==> src/rtl/regfile_mp_pkg.sv <==
// Shared defaults, address-width helper and sequencer state encoding for regfile_mp.
// Optional build macro used by this block: REGFILE_BYPASS_EN (same-cycle write-to-read forwarding).
package regfile_mp_pkg;

  localparam int RF_XLEN  = 32;
  localparam int RF_NREGS = 32;

  typedef enum logic {
    RF_INIT = 1'b0,
    RF_RUN  = 1'b1
  } rf_state_e;

  function automatic int rf_aw(input int nregs);
    return $clog2(nregs);
  endfunction

endpackage

==> src/rtl/regfile_clear_seq.sv <==
// Post-reset clear sequencer: sweeps every register index once, writing zero, then enters RUN.
module regfile_clear_seq
  import regfile_mp_pkg::*;
#(
  parameter  int NREGS = RF_NREGS,
  localparam int AW    = rf_aw(NREGS)
) (
  input  logic          clk,
  input  logic          rst,
  output logic          init_done,
  output logic          clr_we,
  output logic [AW-1:0] clr_addr
);

  rf_state_e     state, state_nxt;
  logic [AW-1:0] idx, idx_nxt;

  always_ff @(posedge clk) begin
    if (rst) begin
      state <= RF_INIT;
      idx   <= '0;
    end else begin
      state <= state_nxt;
      idx   <= idx_nxt;
    end
  end

  // NOTE: every variable driven here gets a default first, so no path can leave it unassigned and infer a latch.
  always_comb begin
    state_nxt = state;
    idx_nxt   = idx;
    clr_we    = 1'b0;
    unique case (state)
      RF_INIT: begin
        clr_we = 1'b1;
        if (idx == AW'(NREGS - 1)) state_nxt = RF_RUN;
        else                       idx_nxt   = idx + 1'b1;
      end
      RF_RUN: ;
      default: state_nxt = RF_INIT;
    endcase
  end

  assign clr_addr  = idx;
  assign init_done = (state == RF_RUN);

endmodule

==> src/rtl/regfile_mp.sv <==
// Multi-port register file with busy scoreboard and post-reset clear sweep.
// Optional build macro: REGFILE_BYPASS_EN forwards same-cycle writes to the read ports.
module regfile_mp
  import regfile_mp_pkg::*;
#(
  parameter  int XLEN  = RF_XLEN,
  parameter  int NREGS = RF_NREGS,
  parameter  int NRD   = 2,
  parameter  int NWR   = 2,
  localparam int AW    = rf_aw(NREGS)
) (
  input  logic              clk,
  input  logic              rst,
  output logic              init_done,
  input  logic [NWR-1:0]    wr_en,
  input  logic [NWR*AW-1:0] wr_addr,
  input  logic [NWR*XLEN-1:0] wr_data,
  input  logic [NRD-1:0]    rd_en,
  input  logic [NRD*AW-1:0] rd_addr,
  output logic [NRD*XLEN-1:0] rd_data,
  output logic [NRD-1:0]    rd_busy,
  input  logic              alloc_en,
  input  logic [AW-1:0]     alloc_addr
);

  logic          clr_we;
  logic [AW-1:0] clr_addr;

  regfile_clear_seq #(.NREGS(NREGS)) u_clear_seq (
    .clk       (clk),
    .rst       (rst),
    .init_done (init_done),
    .clr_we    (clr_we),
    .clr_addr  (clr_addr)
  );

  // NOTE: storage deliberately has no reset so it maps onto RAM; the clear sweep zeroes it instead.
  logic [XLEN-1:0] regs [NREGS];

  // Lanes are visited in ascending order, so the highest matching lane's assignment lands last.
  always_ff @(posedge clk) begin
    if (clr_we) begin
      regs[clr_addr] <= '0;
    end else if (init_done && !rst) begin
      for (int i = 0; i < NWR; i++) begin
        if (wr_en[i] && wr_addr[i*AW +: AW] != '0)
          regs[wr_addr[i*AW +: AW]] <= wr_data[i*XLEN +: XLEN];
      end
    end
  end

  logic [NREGS-1:0] busy, busy_nxt;

  // Alloc is applied after the write clears so a same-cycle new producer keeps the bit set.
  always_comb begin
    busy_nxt = busy;
    for (int i = 0; i < NWR; i++) begin
      if (wr_en[i]) busy_nxt[wr_addr[i*AW +: AW]] = 1'b0;
    end
    if (alloc_en) busy_nxt[alloc_addr] = 1'b1;
    busy_nxt[0] = 1'b0;
  end

  always_ff @(posedge clk) begin
    if (rst)            busy <= '0;
    else if (init_done) busy <= busy_nxt;
  end

  always_comb begin
    rd_data = '0;
    rd_busy = '0;
    for (int j = 0; j < NRD; j++) begin
      if (init_done && rd_en[j] && rd_addr[j*AW +: AW] != '0) begin
        rd_data[j*XLEN +: XLEN] = regs[rd_addr[j*AW +: AW]];
        rd_busy[j]              = busy[rd_addr[j*AW +: AW]];
`ifdef REGFILE_BYPASS_EN
        for (int i = 0; i < NWR; i++) begin
          if (wr_en[i] && wr_addr[i*AW +: AW] == rd_addr[j*AW +: AW]) begin
            rd_data[j*XLEN +: XLEN] = wr_data[i*XLEN +: XLEN];
            rd_busy[j]              = 1'b0;
          end
        end
`endif
      end
    end
  end

endmodule
==> config.mk <==
export PLATFORM = asap7
export DESIGN_NAME = regfile_mp
export DESIGN_NICKNAME = d
export VERILOG_FILES = /design/src/rtl/regfile_mp_pkg.sv /design/src/rtl/regfile_clear_seq.sv /design/src/rtl/regfile_mp.sv
export SDC_FILE = /design/constraint.sdc
export NUM_CORES = 2
export LEC_CHECK = 0
export BUFFER_PORTS_ARGS = -buffer_cell BUFx2_ASAP7_75t_R
export CAP_MARGIN = 15
export CORE_MARGIN = 1
export CORE_UTILIZATION = 40
export CORNER = BC
export DETAILED_ROUTE_END_ITERATION = 12
export HOLD_SLACK_MARGIN = 3.0
export SETUP_SLACK_MARGIN = 30.0
export SLEW_MARGIN = 20
export SYNTH_ARGS = -nofsm -noshare
export SYNTH_HDL_FRONTEND = slang
export SYNTH_SLANG_ARGS = --single-unit
==> constraint.sdc <==
# times in ps, capacitances in fF
create_clock -name clk -period 290 [get_ports clk]
set_input_delay 58 -clock clk [delete_from_list [all_inputs] [get_ports clk]]
set_output_delay 58 -clock clk [all_outputs]
set_load 3 [all_outputs]
# Yosys cells after proc, flatten, opt, wreduce, memory -nomap -nowiden
# Memories as Yosys holds them, arrays and structs flattened.
# Index checks and enable logic that the tools add are counted.
# totals
ff_bits,37
latch_bits,0
mem_bits_rw,1024
romBits,0
inputBits,96
out_inout_bits,67
wordCells,69
mem_count,1
# mem_list
name,words,width,rd,rd_clocked_by_memory_dff,write_ports,line_no,source
regs,32,32,2,0,2,regfile_mp.sv:38,logic [XLEN-1:0] regs [NREGS];
# op_classes
n_addsub,1
mul,0
div_mod_pow,0
n_lt_le_gt_ge,8
eq_ne,1
shifts,0
muxes,31
n_bitwise,7
reduce_logical,17
# ops
cell,count
$mux 32,6
$and 32x32->32,2
$not 32->32,2
$or 32x32->32,1
$reduce_or 32->1,1
$lt 5x6->1 const B,5
$reduce_bool 5->1,4
$mux 1,19
$demux 1 s5,3
$ge 5x1->1 const B,3
$bmux 1 s5,2
$logic_and 1x1->1,10
$add 5x1->5 const B,1
$eq 5x5->1 const B,1
$mux 5,1
$not 1->1,2
$reduce_and 2->1,1
$logic_not 1->1,1

# Depth between registers and ports, before layout
# depth
ltp_word,11
ltp_mapped,11
ltp_nobuf,6

# Hierarchy
# From an unflattened synthesis, not the netlist that was laid out.
# hier_totals
cells_unflattened,10809
hier_area_um2,1157.390
# modules_own_cells
mod,n_inst,cells_each,area_per_inst_um2,seq_area_each_um2
regfile_mp,1,10775,1152.972,307.638
regfile_clear_seq,1,34,4.418,1.750

# Worst setup path after synthesis
# OpenSTA, ideal clock, no wires.
# synth_path
path_type,input -> output
start,input port rd_addr[1]
end,output port rd_data[4]
arrival_time_ps,254.2
t_required_ps,232.0
path_slack_ps,-22.2
cell_stages,9
n_path_buf,4
cell_sequence,BUFx2 BUFx2 BUFx2 BUFx2 OA211x2 AO21x1 OA211x2 OA21x2 AO21x1
# synth_via
elab_chain_len,3
word_cells_on_any_way,4
classes_between,mux: 1; reduce/logical: 2; memory: 1
# synth_lines
item,line_no,source
start: declaration,regfile_mp.sv:19,"input logic [NRD*AW-1:0] rd_addr,"
"parallel branches: the longest is 2 deep, another holds $mem_v2 32x32",-,
$mux 32 (*),regfile_mp.sv:73,if (init_done && rd_en[j] && rd_addr[j*AW +: AW] != '0) begin
end: declaration,regfile_mp.sv:20,"output logic [NRD*XLEN-1:0] rd_data,"
# Mark *: on every way between the ends.

# Worst setup path after layout
# layout_path
start,input port rd_addr[0]
end,output port rd_data[31]
# Same word-level chain as after synthesis.

==> impl_metrics.toml <==
[clocking]
cts_tree = "built"
cts.clk_slew.worst_paths_ps = 19
clock_latency_ps = 86
h-tree-depth = 2
clk_path_buf_depth = 3
cts_buffers = 59
clock-root-buffer = "BUFx16f"
clock_sinks = 1061

[die]
core-area_mm2 = 0.00267
die_area_mm2 = 0.00290
start_util_pct = 40.3
std_cell_rows = 191
die_w_um = 53.9
die-height_um = 53.9
io_pins = 163

[routing]
route.detailed.drc = 0
postRouteAntennaNets = 0
wire_per_inst_um = 4.20
vias = 103000
routed_via_density = 9.71
drt-initial-drc-count = 2902
drtPass1Iterations = 6
wl_um = 44500

[worst_setup_path]
endpoint_kind = "output pin"
cp.arrival_ps = 300
rrSetupSlack_ps = -13
cp-endpoint = "rd_data[31]"
reg2reg_depth = 10
critPathMaxFanout = 32
r2r_end = "regs[14][17]"
worstSetupPathType = "input pin to output pin"
crit_required_ps = 232
rr_startpoint = "u_clear_seq.init_done"
setup.worst_path.start_class = "input pin"
cp-startpoint = "rd_addr[0]"

[yosys]
ys.flop_type = "DFFHQNx1"
synthTopCellsByArea = "DFFHQNx1, OA211x2, NAND2x1"
synth_area_per_cell_um2 = 0.112
netlist-cell-type-count = 35
synthArstFlopShare_pct = 0
yosysSeqAreaShare_pct = 28.7
syn_nets = 9669
yosys_warnings = 1
syn_inst = 9573
yosysTopAreaCellShare_pct = 28.7
ys_seq_elements = 1061
syn_area_mm2 = 0.00108
synth_top_area_cell = "DFFHQNx1"

[place]
portBuffers = 162
hpwl_um = 32300
gp_congestion = 0.657
dp_slack_ps = -68.8

[timing]
drv_slew = 0
skew_ps = 10.7
finalHoldViolCount = 0
rsz0062_at_grt = "yes"
setup_ws_ps = -67.7
period_share_pct = 123
setup_viol = 265
min_period_ps = 358
slew_headroom_pct = 50.8
worst_pin_slew_ps = 158
fmax_mhz = 2800

[hold_path]
hp-class = "input pin to register"
whs_path_depth = 3
holdCritStartpoint = "wr_data[57]"

[global_routing]
grt_usage_pct = 17.2
grt_pass1_wl_um = 58900
grt_start_max_net_pins = 57
gr-total-overflow = 0
first_global_vias = 82900

[pwr]
power_mw = 17.3
power.leakage_nw = 948
irDropWorstVdd_v = 0.0124
p_per_area_mw_per_mm2 = 14100

[layout]
regArea_um2 = 309
nets = 10100
nFillCells = 13600
multiInputGateArea_um2 = 659
drive_gt1_share_pct = 35.6
antenna_cells = 0
area_delta_synth_final_pct = 13.8

[outcome]
outcome = "complete, but fails checks"
violations = "negative setup slack"

[flow_run]
drv_cap = 0
## area by class of cell
type / count / share of cell area, %
flip-flops and latches: 1061 / 25.3
repair buffers: 1442 / 13.9
well taps: 575 / 1.37
multi-input cells: 6658 / 53.8
inverters: 735 / 2.65
clock buffers: 86 / 2.79
clock inverters: 25 / 0.251
## cells in the mapped netlist (2+ instances only)
| cell type | number |
|---|---|
| AND2x2 | 118 |
| AND4x1 | 20 |
| OR5x1 | 2 |
| NAND2x1 | 1340 |
| INVx1 | 735 |
| BUFx6f | 3 |
| OA222x2 | 124 |
| OA21x2 | 312 |
| OR3x1 | 576 |
| NOR2x1 | 512 |
| OA211x2 | 1242 |
| AOI221x1 | 23 |
| AO21x1 | 1184 |
| AO32x1 | 86 |
| OR2x2 | 19 |
| AOI21x1 | 188 |
| AO22x1 | 5 |
| AND3x1 | 695 |
| OA33x2 | 3 |
| AO33x2 | 2 |
| AOI22x1 | 38 |
| BUFx2 | 1081 |
| BUFx3 | 35 |
| DFFHQNx1 | 1061 |
| NAND3x1 | 4 |
| OAI21x1 | 9 |
| OA22x2 | 33 |
| OR4x1 | 115 |
| AO31x2 | 2 |
## logic make-up after synthesis
kind of cell	count (synthesis)	share of synthesized area, %
AND/OR/NAND/NOR	3404	27.9
AO/OA/AOI/OAI	3252	32.7
buffers and inverters	1855	10.6
flip-flops	1061	28.7
XOR/XNOR	1	0.0149
## per-stage QoR
step / setup TNS, ps / util, % / std cells / hold slack, ps / area [µm²]
global placement: -14191 / 43.2 / 10300 / 35.9 / 1150
detailed placement: -14804 / 43.2 / 10300 / 36.2 / 1150
CTS: -4284 / 45.1 / 10500 / 3.92 / 1210
global route: -4964 / 45.8 / 10600 / 14.5 / 1230
floorplan: -668 / - / 9573 / 35.1 / 1110
finish: -4579 / 45.8 / 10600 / 17.5 / 1230
## how the worst min path moves through the flow
stage and endpoint:
6_report regs[1][25], 5_1_grt regs[1][25], 3_3_place_gp regs[30][13], 4_1_cts regs[16][4]
3_5_place_dp regs[24][3], 2_1_floorplan regs[10][10]
## worst max-delay path, stage by stage
cell and delay (ps):
BUFx12f 11, BUFx12f 21, BUFx12f 13, BUFx10 17, OA211x2 48, OR3x1 23, AND3x1 13, OA21x2 16
AO21x2 19, BUFx2 18
## cells in the final DEF (no fill, tap or decap), types with 9 or more instances in the layout
cell type	count
BUFx2	154
OA22x2	33
AO32x2	12
OA21x2	312
INVx5	9
OA211x2	1242
OAI21x1	9
AOI21x1	188
OA222x2	124
BUFx6f	535
BUFx12f	78
OR2x2	19
AND3x1	683
INVx3	14
AOI221x1	23
AND4x1	14
BUFx24	71
INVx1	726
NAND2x2	49
BUFx3	635
AND2x4	16
NAND2x1	1291
DFFHQNx1	1059
OR4x1	114
BUFx4	9
AOI22x1	38
AO21x1	1134
AND2x2	100
OR3x1	574
AO21x2	50
AO32x1	74
NOR2x1	506
BUFx4f	33
## flip-flops by register name, summed over array words and instances (netlist names)
name,count
regs,1024
busy,31
u_clear_seq.clr_addr,5
u_clear_seq.init_done,1
## metal layers
layer	vias up	routed length [µm]	track usage (%)
M4	1164	8080	7.99
M5	52	1880	4.51
M2	56400	13800	37.6
M3	10700	20600	34.2
M6	2	101	0.188
M1	34400	-	-
M7	-	2	0
## what timing repair did
action,4_1_cts,5_1_grt
endpoints found under the hold margin,100,0
setup buffers,40,51
pin swaps,37,109
hold buffers,54,0
endpoints found under the setup margin,887,1084
resized for setup,201,195
gates cloned,3,20
## power breakdown
part	internal, mW	switching, mW
clock	3.63	2.34
sequential	6.64	0.622
combinational	2.23	1.85
No activity file was read; power rests on OpenSTA's default activity.
